## src/rtl/conv_window_ctrl.sv

```systemverilog
// conv_window_ctrl: raster-scan sequencer for the conv33 3x3 datapath.
//
// Accepts a pixel stream (in_valid/in_ready), keeps two line buffers and feeds the datapath
// one window column per accepted pixel. The datapath result is captured only for interior
// window positions and presented on a valid/ready output stream.
//
// Ports:
//   clk, rst_n                    clock, synchronous active-low reset
//   start, mode_in                frame start pulse (IDLE only) and kernel select latched at start
//   in_valid, in_ready, in_pixel  raster-order input pixel stream
//   conv_pix_top/mid/bot          column of the window fed to the datapath (rows row-2..row)
//   conv_shift_en, conv_mode      datapath shift strobe and kernel select
//   conv_pixel_in                 datapath result for the current window
//   out_valid, out_ready, out_pixel  filtered stream, (IMG_W-2)x(IMG_H-2) pixels per frame
//   out_last                      last output pixel of the frame (only with CONV_CTRL_TLAST_EN)
//   busy, frame_done              frame in progress / one-cycle end-of-frame pulse
//
// Optional feature: define CONV_CTRL_TLAST_EN to add the out_last output.
module conv_window_ctrl #(
  parameter int unsigned PIXEL_WIDTH = 8,
  parameter int unsigned IMG_W       = 64,
  parameter int unsigned IMG_H       = 64,
  parameter int unsigned COLW        = 7
) (
  input  logic                   clk,
  input  logic                   rst_n,
  input  logic                   start,
  input  logic [1:0]             mode_in,
  input  logic                   in_valid,
  output logic                   in_ready,
  input  logic [PIXEL_WIDTH-1:0] in_pixel,
  output logic [PIXEL_WIDTH-1:0] conv_pix_top,
  output logic [PIXEL_WIDTH-1:0] conv_pix_mid,
  output logic [PIXEL_WIDTH-1:0] conv_pix_bot,
  output logic                   conv_shift_en,
  output logic [1:0]             conv_mode,
  input  logic [PIXEL_WIDTH-1:0] conv_pixel_in,
  output logic                   out_valid,
  input  logic                   out_ready,
  output logic [PIXEL_WIDTH-1:0] out_pixel,
`ifdef CONV_CTRL_TLAST_EN
  output logic                   out_last,
`endif
  output logic                   busy,
  output logic                   frame_done
);

  localparam int unsigned     IdxW    = $clog2(IMG_W);
  localparam logic [COLW-1:0] ColLast = COLW'(IMG_W - 1);
  localparam logic [COLW-1:0] RowLast = COLW'(IMG_H - 1);
  localparam logic [COLW-1:0] Two     = COLW'(2);

  typedef enum logic [1:0] {StIdle, StRun, StFlush} state_e;

  state_e                 state_q, state_d;
  logic [COLW-1:0]        row_q, row_d;
  logic [COLW-1:0]        col_q, col_d;
  logic [1:0]             mode_q, mode_d;
  logic                   win_ok_q, win_ok_d;
  logic                   out_valid_q, out_valid_d;
  logic [PIXEL_WIDTH-1:0] out_pixel_q, out_pixel_d;
  logic                   frame_done_q, frame_done_d;

  logic                   accept;
  logic                   load;
  logic [IdxW-1:0]        col_idx;

  // lb0 holds line row-1, lb1 holds line row-2; not reset, every slot is written before use.
  logic [PIXEL_WIDTH-1:0] lb0 [IMG_W];
  logic [PIXEL_WIDTH-1:0] lb1 [IMG_W];

  assign col_idx = col_q[IdxW-1:0];

  // Handshake and datapath drive
  always_comb begin
    // A captured window that cannot move into the output register blocks further shifts.
    in_ready      = (state_q == StRun) && (!win_ok_q || !out_valid_q || out_ready);
    accept        = in_valid && in_ready;
    load          = win_ok_q && (!out_valid_q || out_ready);
    conv_shift_en = accept;
    conv_pix_bot  = in_pixel;
    conv_pix_mid  = lb0[col_idx];
    conv_pix_top  = lb1[col_idx];
  end

  always_ff @(posedge clk) begin
    if (accept) begin
      lb1[col_idx] <= lb0[col_idx];
      lb0[col_idx] <= in_pixel;
    end
  end

  // Frame sequencing
  always_comb begin
    state_d      = state_q;
    row_d        = row_q;
    col_d        = col_q;
    mode_d       = mode_q;
    frame_done_d = 1'b0;
    unique case (state_q)
      StIdle: begin
        if (start) begin
          mode_d  = mode_in;
          row_d   = '0;
          col_d   = '0;
          state_d = StRun;
        end
      end
      StRun: begin
        if (accept) begin
          if (col_q == ColLast) begin
            col_d = '0;
            row_d = row_q + COLW'(1);
            if (row_q == RowLast) begin
              state_d = StFlush;
            end
          end else begin
            col_d = col_q + COLW'(1);
          end
        end
      end
      StFlush: begin
        if (!win_ok_q && !out_valid_q) begin
          frame_done_d = 1'b1;
          state_d      = StIdle;
        end
      end
      default: state_d = StIdle;
    endcase
  end

  // Window tracking and output register
  always_comb begin
    win_ok_d    = win_ok_q;
    out_valid_d = out_valid_q;
    out_pixel_d = out_pixel_q;
    if (load) begin
      win_ok_d = 1'b0;
    end
    // Window is centred on (row-1, col-1); columns 0-1 still hold the previous line's tail.
    if (accept) begin
      win_ok_d = (row_q >= Two) && (col_q >= Two);
    end
    if (load) begin
      out_valid_d = 1'b1;
      out_pixel_d = conv_pixel_in;
    end else if (out_ready) begin
      out_valid_d = 1'b0;
    end
  end

  always_ff @(posedge clk) begin
    if (!rst_n) begin
      state_q      <= StIdle;
      row_q        <= '0;
      col_q        <= '0;
      mode_q       <= '0;
      win_ok_q     <= 1'b0;
      out_valid_q  <= 1'b0;
      out_pixel_q  <= '0;
      frame_done_q <= 1'b0;
    end else begin
      state_q      <= state_d;
      row_q        <= row_d;
      col_q        <= col_d;
      mode_q       <= mode_d;
      win_ok_q     <= win_ok_d;
      out_valid_q  <= out_valid_d;
      out_pixel_q  <= out_pixel_d;
      frame_done_q <= frame_done_d;
    end
  end

`ifdef CONV_CTRL_TLAST_EN
  logic win_last_q, win_last_d;
  logic out_last_q, out_last_d;

  // win_last follows win_ok; out_last follows out_valid.
  always_comb begin
    win_last_d = win_last_q;
    out_last_d = out_last_q;
    if (load) begin
      win_last_d = 1'b0;
    end
    if (accept) begin
      win_last_d = (row_q == RowLast) && (col_q == ColLast);
    end
    if (load) begin
      out_last_d = win_last_q;
    end else if (out_ready) begin
      out_last_d = 1'b0;
    end
  end

  always_ff @(posedge clk) begin
    if (!rst_n) begin
      win_last_q <= 1'b0;
      out_last_q <= 1'b0;
    end else begin
      win_last_q <= win_last_d;
      out_last_q <= out_last_d;
    end
  end

  assign out_last = out_last_q;
`endif

  assign conv_mode  = mode_q;
  assign out_valid  = out_valid_q;
  assign out_pixel  = out_pixel_q;
  assign busy       = (state_q == StRun) || (state_q == StFlush);
  assign frame_done = frame_done_q;

endmodule

```

## config.mk

```make
export PLATFORM = ihp-sg13g2
export DESIGN_NAME = conv_window_ctrl
export DESIGN_NICKNAME = d
export VERILOG_FILES = /design/src/rtl/conv_window_ctrl.sv
export SDC_FILE = /design/constraint.sdc
export NUM_CORES = 1
export LEC_CHECK = 0
export BUFFER_PORTS_ARGS = -buffer_cell sg13g2_buf_1
export CAP_MARGIN = 10
export CORE_MARGIN = 20
export CORE_UTILIZATION = 48
export DETAILED_ROUTE_END_ITERATION = 6
export MAX_ROUTING_LAYER = Metal4
export PLACE_DENSITY = 0.66
export SLEW_MARGIN = 15
export SYNTH_ARGS = -nofsm -noshare
export SYNTH_HDL_FRONTEND = slang
export SYNTH_SLANG_ARGS = --single-unit
export TNS_END_PERCENT = 50
```

## constraint.sdc

```tcl
create_clock -name clk -period 2 [get_ports clk]
set_input_delay 0 -clock clk [delete_from_list [all_inputs] [get_ports clk]]
set_output_delay 0 -clock clk [all_outputs]
set_load 0.01 [all_outputs]
```

[After elaboration in Yosys (flattened, before gate mapping)]
Memories as Yosys holds them, arrays and structs flattened. A register that Yosys moved wholly into a read port is not among the register bits.
Index checks and enable logic that the tools add are counted.
Storage, ports and cells
  bits in registers: 29
  memories kept: 2
  word-level logic and storage cells: 67
  RAM bits: 1024
Memories
  lb0: depth 64, bits a word 8, read ports 1, clocked after Yosys merged registers in 1, write ports 1, line 69  | logic [PIXEL_WIDTH-1:0] lb0 [IMG_W];
  lb1: depth 64, bits a word 8, read ports 1, clocked after Yosys merged registers in 1, write ports 1, line 70  | logic [PIXEL_WIDTH-1:0] lb1 [IMG_W];
Operators by class
  $lt $le $gt $ge: 2
  add/subtract/negate cells: 2
  equality and inequality tests: 9
  reduce and logical (&&, ||, !) cells: 20
  multiplexer cells: 24
Operator list (number)
  7-bit two-way mux: 5
  7-bit case mux with 2 select lines: 2
  6-bit two-way mux: 4
  7-bit by 1-bit adder with 7-bit output, second input constant: 2
  7-bit by 6-bit == test with 1-bit output, second input constant: 2
  7-bit by 2-bit >= comparator with 1-bit output, second input constant: 2
  2-bit two-way mux: 5
  1-bit two-way mux: 7
  2-bit != test, second input constant: 3
  2-bit case mux with 3 select lines: 1
  2-bit nonzero test: 3
  1-bit logical AND: 5
  5-bit AND reduction: 1
  1-bit logical OR: 4
  2-bit by 1-bit != test with 1-bit output, second input constant: 2
  2-bit AND reduction: 2
  4-bit AND reduction: 1
  3-bit AND reduction: 1
  2-bit by 1-bit == test with 1-bit output, second input constant: 1
  2-bit == test, second input constant: 1
  1-bit zero test: 2
  2-bit zero test: 1

[Longest topological paths before layout]
Gate-level depths: netlist of the first run.
  depth in word-level cells: 9
  mapped depth: 13
  depth with buffers taken out: 6

[Worst setup path after synthesis of the first run]
Ideal clock, no wire load.
  path type: register to register
  start: register (tool-made name)
  end: memory lb1[10][6]
  path buffers: 6
  arrival time: 1324 ps
  slack: 555 ps
  cell stages (with the launch flop): 12
  required time: 1879 ps
  library setup time: 121 ps
  path through: dfrbpq_1 -> buf_8 -> buf_16 -> buf_16 -> mux2_1 -> mux4_1 -> mux4_1 -> a22oi_1 -> buf_2 -> buf_16 -> buf_16 -> o21ai_1
RTL lines (line)
  end, declared: 70

==> impl_results.md, run 1 <==
* Final RePlAce weighted congestion at 0.605
* Gate Count Post-Synth at 4038
* Period utilization at 1.09
* Rel. slew slack at 0.795
* Clock Skews at 0.0158 ns
* Fin. Hold Viols at 0
* Largest net degree at the start of global routing at 17
* Initial antenna violation count at 1
* Die span in y at 486 um
* RSZ-0062 raised after global routing: yes
* Worst Path Class, Setup: flip-flop to output pin
* Total Nets Final at 5626
* Clock Tree Root: buf_16
* Hold WC Path Type: input port to flip-flop
* Global route overflow at 0
* Initial Utilization at 0.484
* WHS Path Cells at 3
* GRT Util Overall at 0.139
* First-pass GRT wire length at 276000 um
* Final worst setup slack at -0.175 ns
* Final core utilization at 0.581
* Final min period at 2.17 ns
* Worst hold start: in_pixel[0]
* Finished Layout Cells at 5607
* Clk slew on worst S/H paths at 0.02 ns
* IO Port Bufs at 61
* # diodes at 0
* Yosys reg bits at 1059
* CP startpoint kind: flip-flop
* DP Cell Count at 5335
* Peak VDD IR at 17700 uV
* Seq/Total Area, Yosys at 0.544
* Worst path arrival time at 2.17 ns
* Routed WL at 188000 um
* Clock sinks at 1059
* Hold_ws at 0.193 ns
* Power Total at 53.2 mW
* Hold Path End: lb0[27][0]
* Pleak at 6040 nW
* CP required at 2.00 ns
* Hpwl dp at 141000 um
* Die area at 236000 um^2
* First-pass DRT Iterations at 5
* Maximum buffer depth of the clock tree at 4
* Slew @ Worst Pin at 0.513 ns
* Post-Syn Area at 95400 um^2
* CTS tree: built
* Cell Rows at 117
* Max FO, Critical Path at 5
* Post-synth top flop: dfrbpq_1
* Max-fanout violation count at 1
* Fmax at 460 MHz
* N_taps at 0
* Final slew viol count at 0
* Worst R2R Path Depth at 14
* R2R Setup Slk at -0.11 ns
* Status: finished, violations left
* # setup viols final at 86
* Count of maximum capacitance violations at 0
* Vias in the first global route at 35800
* Reg-to-reg endpoint: lb1[10][6]
* Clock latency on the worst-skew pair at 0.42 ns
* Core area at 197000 um^2
* Pwr/cell area at 465 nW/um^2
* CTS Buf Count at 182
* Cell variety after synth at 39
* Failing checks: fanout limit, setup timing
* Post-route DRC at 0
* Mean Syn Cell Area at 23.6 um^2
* Overall die width at 486 um
* Via count of the routed design at 33900
* Num ports at 62
* Synth-to-Final Area Change at 20.1%
* WL per Instance at 33.5 um
* Routed vias/inst at 6.04
* Share of layout cells above drive strength 1 at 0.128
* Crit. End Element: output pin
* Post-route ant nets at 0
* Synth warn at 1
* H-tree levels at 5
* Iter 0 DRT Violations at 1487
## synthesized netlist by cell type (50+ instances only)
cell / number / area share
buf_2: 76 / 0.0072
nand2_1: 471 / 0.036
buf_4: 146 / 0.022
o21ai_1: 486 / 0.046
buf_8: 132 / 0.033
and3_1: 65 / 0.0087
mux2_1: 600 / 0.11
nand2b_1: 50 / 0.0048
dfrbpq_1: 1059 / 0.54
mux4_1: 260 / 0.10
nor2_1: 106 / 0.0081
a22oi_1: 88 / 0.010
buf_1: 96 / 0.0073
inv_1: 84 / 0.0048
## layout make-up
type,instances,area [um^2]
Multi-Input combinational cell,2398,34600
Clock buffer,188,8530
Fill cell,9585,82500
Tie cell,1059,7690
Sequential cell,1059,51900
Timing Repair Buffer,816,11300
Inverter,87,508
## what timing repair did
| item | CTS | global route |
|---|---|---|
| pin swaps | 30 | 62 |
| resized for setup | 252 | 84 |
| hold buffers | 26 | 0 |
| setup endpoints to repair | 188 | 362 |
| setup buffers | 37 | 31 |
| hold endpoints to repair | 41 | 0 |
## power by group
part           switching, mW  internal, mW  total (mW)
sequential            0.0883          28.8        28.9
clock                   6.66          13.7        20.3
combinational           1.91          2.06        3.97
## cells by family after synthesis
family / synth area share
xor gates and xnor gates: 0.000304
and+or+nand+nor: 0.0789
other: 0.0000761
AOI/OAI and AO/OA: 0.0637
DFF: 0.544
buffers and inverters: 0.0949
muxes: 0.218
## metal layers
| layer | wire (um) | global-route usage | up-vias |
|---|---|---|---|
| Metal1 | - | - | 17500 |
| Metal2 | 98300 | 0.239 | 15900 |
| Metal3 | 85300 | 0.168 | 523 |
| Metal4 | 4280 | 0.00235 | 0 |
| Metal5 | 0 | - | - |
## worst max-delay path, cell delays in order, from the launching register on
cell	delay [ns]
dfrbpq_2	0.20
buf_16	0.09
buf_16	0.08
buf_16	0.07
mux2_1	0.16
mux4_1	0.26
mux4_1	0.25
a22oi_1	0.26
buf_8	0.16
buf_16	0.07
buf_16	0.06
inv_8	0.02
buf_8	0.06
## stage by stage
| step | setup WS [ns] | TNS (ns) | area (um^2) |
|---|---|---|---|
| 2_1_floorplan | 0.555 | 0 | 103000 |
| 3_3_place_gp | -0.117 | -6.84 | 103000 |
| 3_5_place_dp | -0.115 | -5.99 | 103000 |
| 4_1_cts | -0.326 | -10.38 | 114000 |
| 5_1_grt | -0.378 | -36.10 | 114000 |
| 6_report | -0.175 | -4.99 | 114000 |
## sequential cells by signal, indices dropped and copies added (netlist names), named ones only
name        count
lb1           512
out_valid       1
conv_mode       2
state_q         2
frame_done      1
out_pixel       8
row_q           7
win_ok_q        1
col_q           7
lb0           512
## placed cells by master, fill, tap and decap left out, types with 140 or more instances in the layout
| master | n |
|---|---|
| buf_8 | 140 |
| tiehi | 1059 |
| buf_1 | 351 |
| buf_16 | 243 |
| dfrbpq_1 | 1055 |
| o21ai_1 | 486 |
| buf_2 | 182 |
| mux4_1 | 260 |
| mux2_1 | 593 |
| nand2_1 | 468 |
## worst max path at each step
stage | startpoint | to | cells past startpoint
2_1_floorplan | flip-flop | lb1[10][6] | 11
3_3_place_gp | flip-flop | lb1[13][5] | 12
3_5_place_dp | flip-flop | lb1[9][5] | 12
4_1_cts | flip-flop | conv_pix_mid[6] | 12
5_1_grt | flip-flop | conv_pix_mid[6] | 13
6_report | flip-flop | conv_pix_mid[6] | 12
(Power assumes the default switching activity.)
==> run 2: changes to the inputs <==
Settings changed: PLACE_DENSITY 0.66 to unset, PLACE_DENSITY_LB_ADDON set to 0.25.
==> impl_results.md, run 2 (synthesis gave the netlist of run 1 again) <==
* Initial Utilization at 0.484
* Fmax at 481 MHz
* Largest net degree at the start of global routing at 17
* Die area at 236000 um^2
* Global routing usage on Metal2 at 0.238
* Count of maximum capacitance violations at 0
* CTS Buf Count at 182
* Die span in y at 486 um
* CP required at 2.00 ns
* Failing checks: fanout limit, setup timing
* CTS tree: built
* Max FO, Critical Path at 8
* Metal3 usage at 0.169
* Final slew viol count at 0
* Pwr/cell area at 465 nW/um^2
* Crit. End Element: output pin
* Most common cell after layout, fill and taps aside: tiehi
* CP startpoint kind: flip-flop
* Overall die width at 486 um
* # fillers at 9556
* RSZ-0062 raised after global routing: yes
* Synth-to-Final Area Change at 20.1%
* WL per Instance at 33.5 um
* Hold_ws at 0.101 ns
* Post-route ant nets at 0
* First-pass DRT Iterations at 5
* Pleak at 6050 nW
* IO Port Bufs at 61
* Rel. slew slack at 0.805
* H-tree levels at 5
* Commonest cells after routing, fill and taps aside: 1059 x tiehi, 1054 x dfrbpq_1, 593 x mux2_1
* Max-fanout violation count at 1
* Via count of the routed design at 33800
* Vias in the first global route at 35900
* Finished Layout Cells at 5591
* Clock latency on the worst-skew pair at 0.42 ns
* Fin area at 115000 um^2
* Power Total at 53.2 mW
* Period utilization at 1.04
* Clock Tree Root: buf_16
* Setup_tns at -0.367 ns
* Post-route DRC at 0
* Num ports at 62
* Initial antenna violation count at 1
* Worst path arrival time at 2.08 ns
* Cell Rows at 117
* # diodes at 0
* Iter 0 DRT Violations at 1571
* Status: finished, violations left
* N_taps at 0
* Slew @ Worst Pin at 0.490 ns
* Pre-CTS setup slack at -0.0621 ns
* Total Nets Final at 5610
* Placed Instance Area at 102000 um^2
* Final worst setup slack at -0.0772 ns
* Register Area at 51900 um^2
* Worst Path Class, Setup: flip-flop to output pin
* Core area at 197000 um^2
* Fin. Hold Viols at 0
* Clock Skews at 0.0146 ns
* DP Cell Count at 5316
* Maximum buffer depth of the clock tree at 4
* Hpwl dp at 140000 um
* Top Usage Layer GRT: Metal2
* Final core utilization at 0.581
* # setup viols final at 18
* First-pass GRT wire length at 276000 um
* GRT Util Overall at 0.139
* Peak VDD IR at 16200 uV
* Final min period at 2.08 ns
* R2R Setup Slk at -0.01 ns
* Metal4 usage at 0.00268
* Final RePlAce weighted congestion at 0.604
* Area of the multi-input gates at 34600 um^2
* Routed WL at 187000 um
* Clock sinks at 1059
* Hold WC Path Type: input port to flip-flop
* Clk slew on worst S/H paths at 0.02 ns
* Global route overflow at 0
* Routed vias/inst at 6.05
* Share of layout cells above drive strength 1 at 0.126
==> run 2: cell count changes in the layout (fill, tap and decap cells not counted), moves of 4 or more <==
cell	previous run	this run
buf_8	140	136
buf_2	182	156
inv_1	80	75
buf_1	351	367
buf_4	62	54
buf_16	243	249
inv_4	0	4
==> run 2: final timing paths <==
check | start | to | cells past startpoint
hold / removal | in_pixel[6] | lb0[54][6] | 3
setup reg to reg | flip-flop | lb1[19][3] | 15
setup / recovery | flip-flop | conv_pix_mid[2] | 9
hold reg to reg | lb1[25][7] | lb1[25][7] | 2
==> run 2: power breakdown <==
| group | switching (mW) | internal, mW | total [mW] |
|---|---|---|---|
| logic | 1.94 | 2.02 | 3.96 |
| registers | 0.0815 | 28.8 | 28.9 |
| clock network | 6.63 | 13.7 | 20.3 |
| total | 8.65 | 44.5 | 53.2 |
==> run 2: timing repair <==
action	4_1_cts	5_1_grt
hold buffers	26	0
setup buffers	53	20
gates resized for setup	327	117
pin swaps	41	67
hold endpoints to repair	58	0
endpoints found under the setup margin	94	338
==> run 2: critical path, cell delays in order (launching register included) <==
cell	delay, ns
dfrbpq_2	0.22
buf_8	0.11
buf_16	0.09
mux4_1	0.23
mux2_2	0.16
a221oi_1	0.30
nand2b_2	0.22
buf_16	0.10
nand3_1	0.11
buf_2	0.12
==> run 2: layer usage <==
metal	up-vias	part of all wire	wire length [um]
Metal5	-	0	0
Metal4	0	0.025	4610
Metal3	581	0.46	85700
Metal2	15800	0.52	97000
Metal1	17400	-	-
==> run 2: final cells by class <==
class	instances	share of cell area
multi-input cells	2398	0.302
inverters	87	0.00483
repair buffers	800	0.0984
clock buffers	188	0.0745
flip-flops and latches	1059	0.453
tie cells	1059	0.0671
==> run 3: changes to the inputs <==
Settings changed: BUFFER_PORTS_ARGS -buffer_cell sg13g2_buf_1 to unset, DONT_BUFFER_PORTS set to 1, GPL_TIMING_DRIVEN set to 0.
==> impl_results.md, run 3 (synthesis gave the netlist of run 1 again) <==
* Core area at 197000 um^2
* Via count of the routed design at 38300
* P_int at 45.2 mW
* Clock share of power at 0.376
* Max FO, Critical Path at 8
* N_taps at 0
* Hpwl dp at 222000 um
* H-tree levels at 5
* Hold Path End: conv_pix_bot[0]
* Global route overflow at 0
* Crit. End Element: output pin
* Setup_tns at -289.71 ns
* Combinational share of power at 0.096
* Pwr/cell area at 454 nW/um^2
* R2R Setup Slk at -0.69 ns
* IO Port Bufs at 0
* CP startpoint kind: flip-flop
* Initial antenna violation count at 4
* Die area at 236000 um^2
* Peak VDD IR at 10400 uV
* Fin. Hold Viols at 0
* CP delay by family, top: buffers and inverters
* Count of maximum capacitance violations at 0
* Overall die width at 486 um
* GRT Util Overall at 0.207
* Pre-CTS setup slack at -2.61 ns
* Maximum buffer depth of the clock tree at 4
* CP peak stage delay at 0.70 ns
* Switching pwr at 9.63 mW
* Clock Tree Root: buf_16
* Worst path slowest cell: a221oi_1
* Failing checks: fanout limit, setup timing
* Sw Share at 0.176
* Pleak at 5840 nW
* CP required at 2.00 ns
* Fmax at 363 MHz
* CTS Buf Count at 182
* Largest net degree at the start of global routing at 17
* Clock sinks at 1059
* Post-route ant nets at 0
* Worst R2R Path Depth at 19
* Final RePlAce weighted congestion at 0.625
* DP Cell Count at 5465
* Reg-to-reg endpoint: lb1[13][3]
* Clk slew on worst S/H paths at 0.03 ns
* Post-route DRC at 0
* Cell Rows at 117
* Rel. slew slack at 0.675
* Final core utilization at 0.613
* WL per Instance at 48.6 um
* Share of layout cells above drive strength 1 at 0.159
* Register Area at 51900 um^2
* Flop pwr share at 0.528
* CP cell instances: buf_8 -> buf_16 -> buf_8 -> buf_8 -> buf_4 -> buf_4 -> buf_4 -> mux4_1 -> nand2b_1 -> o21ai_1 -> a221oi_1
* First-pass DRT Iterations at 5
* CTS tree: built
* # setup viols final at 923
* Routed vias/inst at 6.63
* First-pass GRT wire length at 377000 um
* Final min period at 2.76 ns
* Critical path buffers and inverters at 7
* # fillers at 9046
* Worst hold start: in_pixel[0]
* Most common cell after layout, fill and taps aside: tiehi
* Status: finished, violations left
* WHS Path Cells at 1
* Hold WC Path Type: input port to output pin
* Finished Layout Cells at 5782
* Total Nets Final at 5801
* Synth-to-Final Area Change at 26.7%
* Slew @ Worst Pin at 0.816 ns
* Die span in y at 486 um
* Clock Skews at 0.0172 ns
* RSZ-0062 raised after global routing: yes
* Iter 0 DRT Violations at 2973
* Routed WL at 281000 um
* Worst Path Class, Setup: flip-flop to output pin
* Commonest cells after routing, fill and taps aside: 1059 x tiehi, 1055 x dfrbpq_1, 594 x mux2_1
* # diodes at 0
* Num ports at 62
* Period utilization at 1.38
* Vias in the first global route at 38100
* Area of the multi-input gates at 34600 um^2
* Max-fanout violation count at 1
* Clock latency on the worst-skew pair at 0.42 ns
* Final worst setup slack at -0.755 ns
* Initial Utilization at 0.484
* Final slew viol count at 0
* Worst path arrival time at 2.76 ns
## run 3: how the worst max path moves through the flow
stage	from	to	slack, ns	cells past startpoint
after global placement	flip-flop	conv_pix_top[6]	-0.45	10
after detailed placement	flip-flop	lb1[13][3]	-2.61	16
after floorplan	flip-flop	lb1[10][6]	0.55	11
after global routing	flip-flop	conv_pix_top[6]	-0.90	14
final	flip-flop	conv_pix_top[6]	-0.76	11
after CTS	flip-flop	conv_pix_top[6]	-0.87	14
## run 3: layer usage
layer	vias to the layer above	track usage	wire [um]
Metal1	17800	-	-
Metal2	18900	0.339	129000
Metal3	1580	0.262	135000
Metal4	0	0.00667	16600
Metal5	-	-	0
## run 3: power groups by stage
stage	Clock (mW)	Sequential, mW	Combinational [mW]
6_report	20.6	28.9	5.28
5_1_grt	21.2	28.9	5.46
4_1_cts	20.4	28.9	4.94
3_5_place_dp	0	29.2	3.76
3_3_place_gp	0	29.1	3.37
2_1_floorplan	0	29.1	2.33
## run 3: timing repair
action | 4_1_cts | 5_1_grt
setup endpoints to repair | 1006 | 975
setup buffers | 86 | 22
pin swaps | 54 | 27
gates resized for setup | 572 | 99
hold buffers | 28 | 0
hold endpoints to repair | 56 | 0
## run 3: worst register-to-register path, stage delays in order, from the launching register on
cell	delay, ns
dfrbpq_2	0.25
buf_16	0.11
buf_1	0.08
buf_8	0.07
buf_8	0.08
buf_16	0.08
buf_16	0.08
mux4_1	0.24
mux4_1	0.22
nand2b_2	0.16
a22oi_1	0.40
buf_4	0.25
buf_16	0.09
buf_16	0.07
buf_16	0.07
buf_16	0.06
buf_16	0.06
buf_16	0.06
buf_16	0.07
o21ai_1	0.07
## run 3: cell type report
| class | count | area share |
|---|---|---|
| flip-flops and latches | 1059 | 0.429 |
| multi-input cells | 2398 | 0.286 |
| plain buffers | 489 | 0.0764 |
| clock buffers | 188 | 0.0706 |
| repair buffers | 502 | 0.0699 |
| tie cells | 1059 | 0.0636 |
| inverters | 87 | 0.00429 |
## run 3: per-stage QoR
stage / cell area [um^2] / hold slack [ns] / power [mW]
floorplan: 103000 / 0.0669 / 31.5
global placement: 103000 / 0.0780 / 32.5
detailed placement: 106000 / 0.0764 / 32.9
CTS: 120000 / 0.0182 / 54.3
global route: 121000 / 0.0586 / 55.6
finish: 121000 / 0.0729 / 54.8
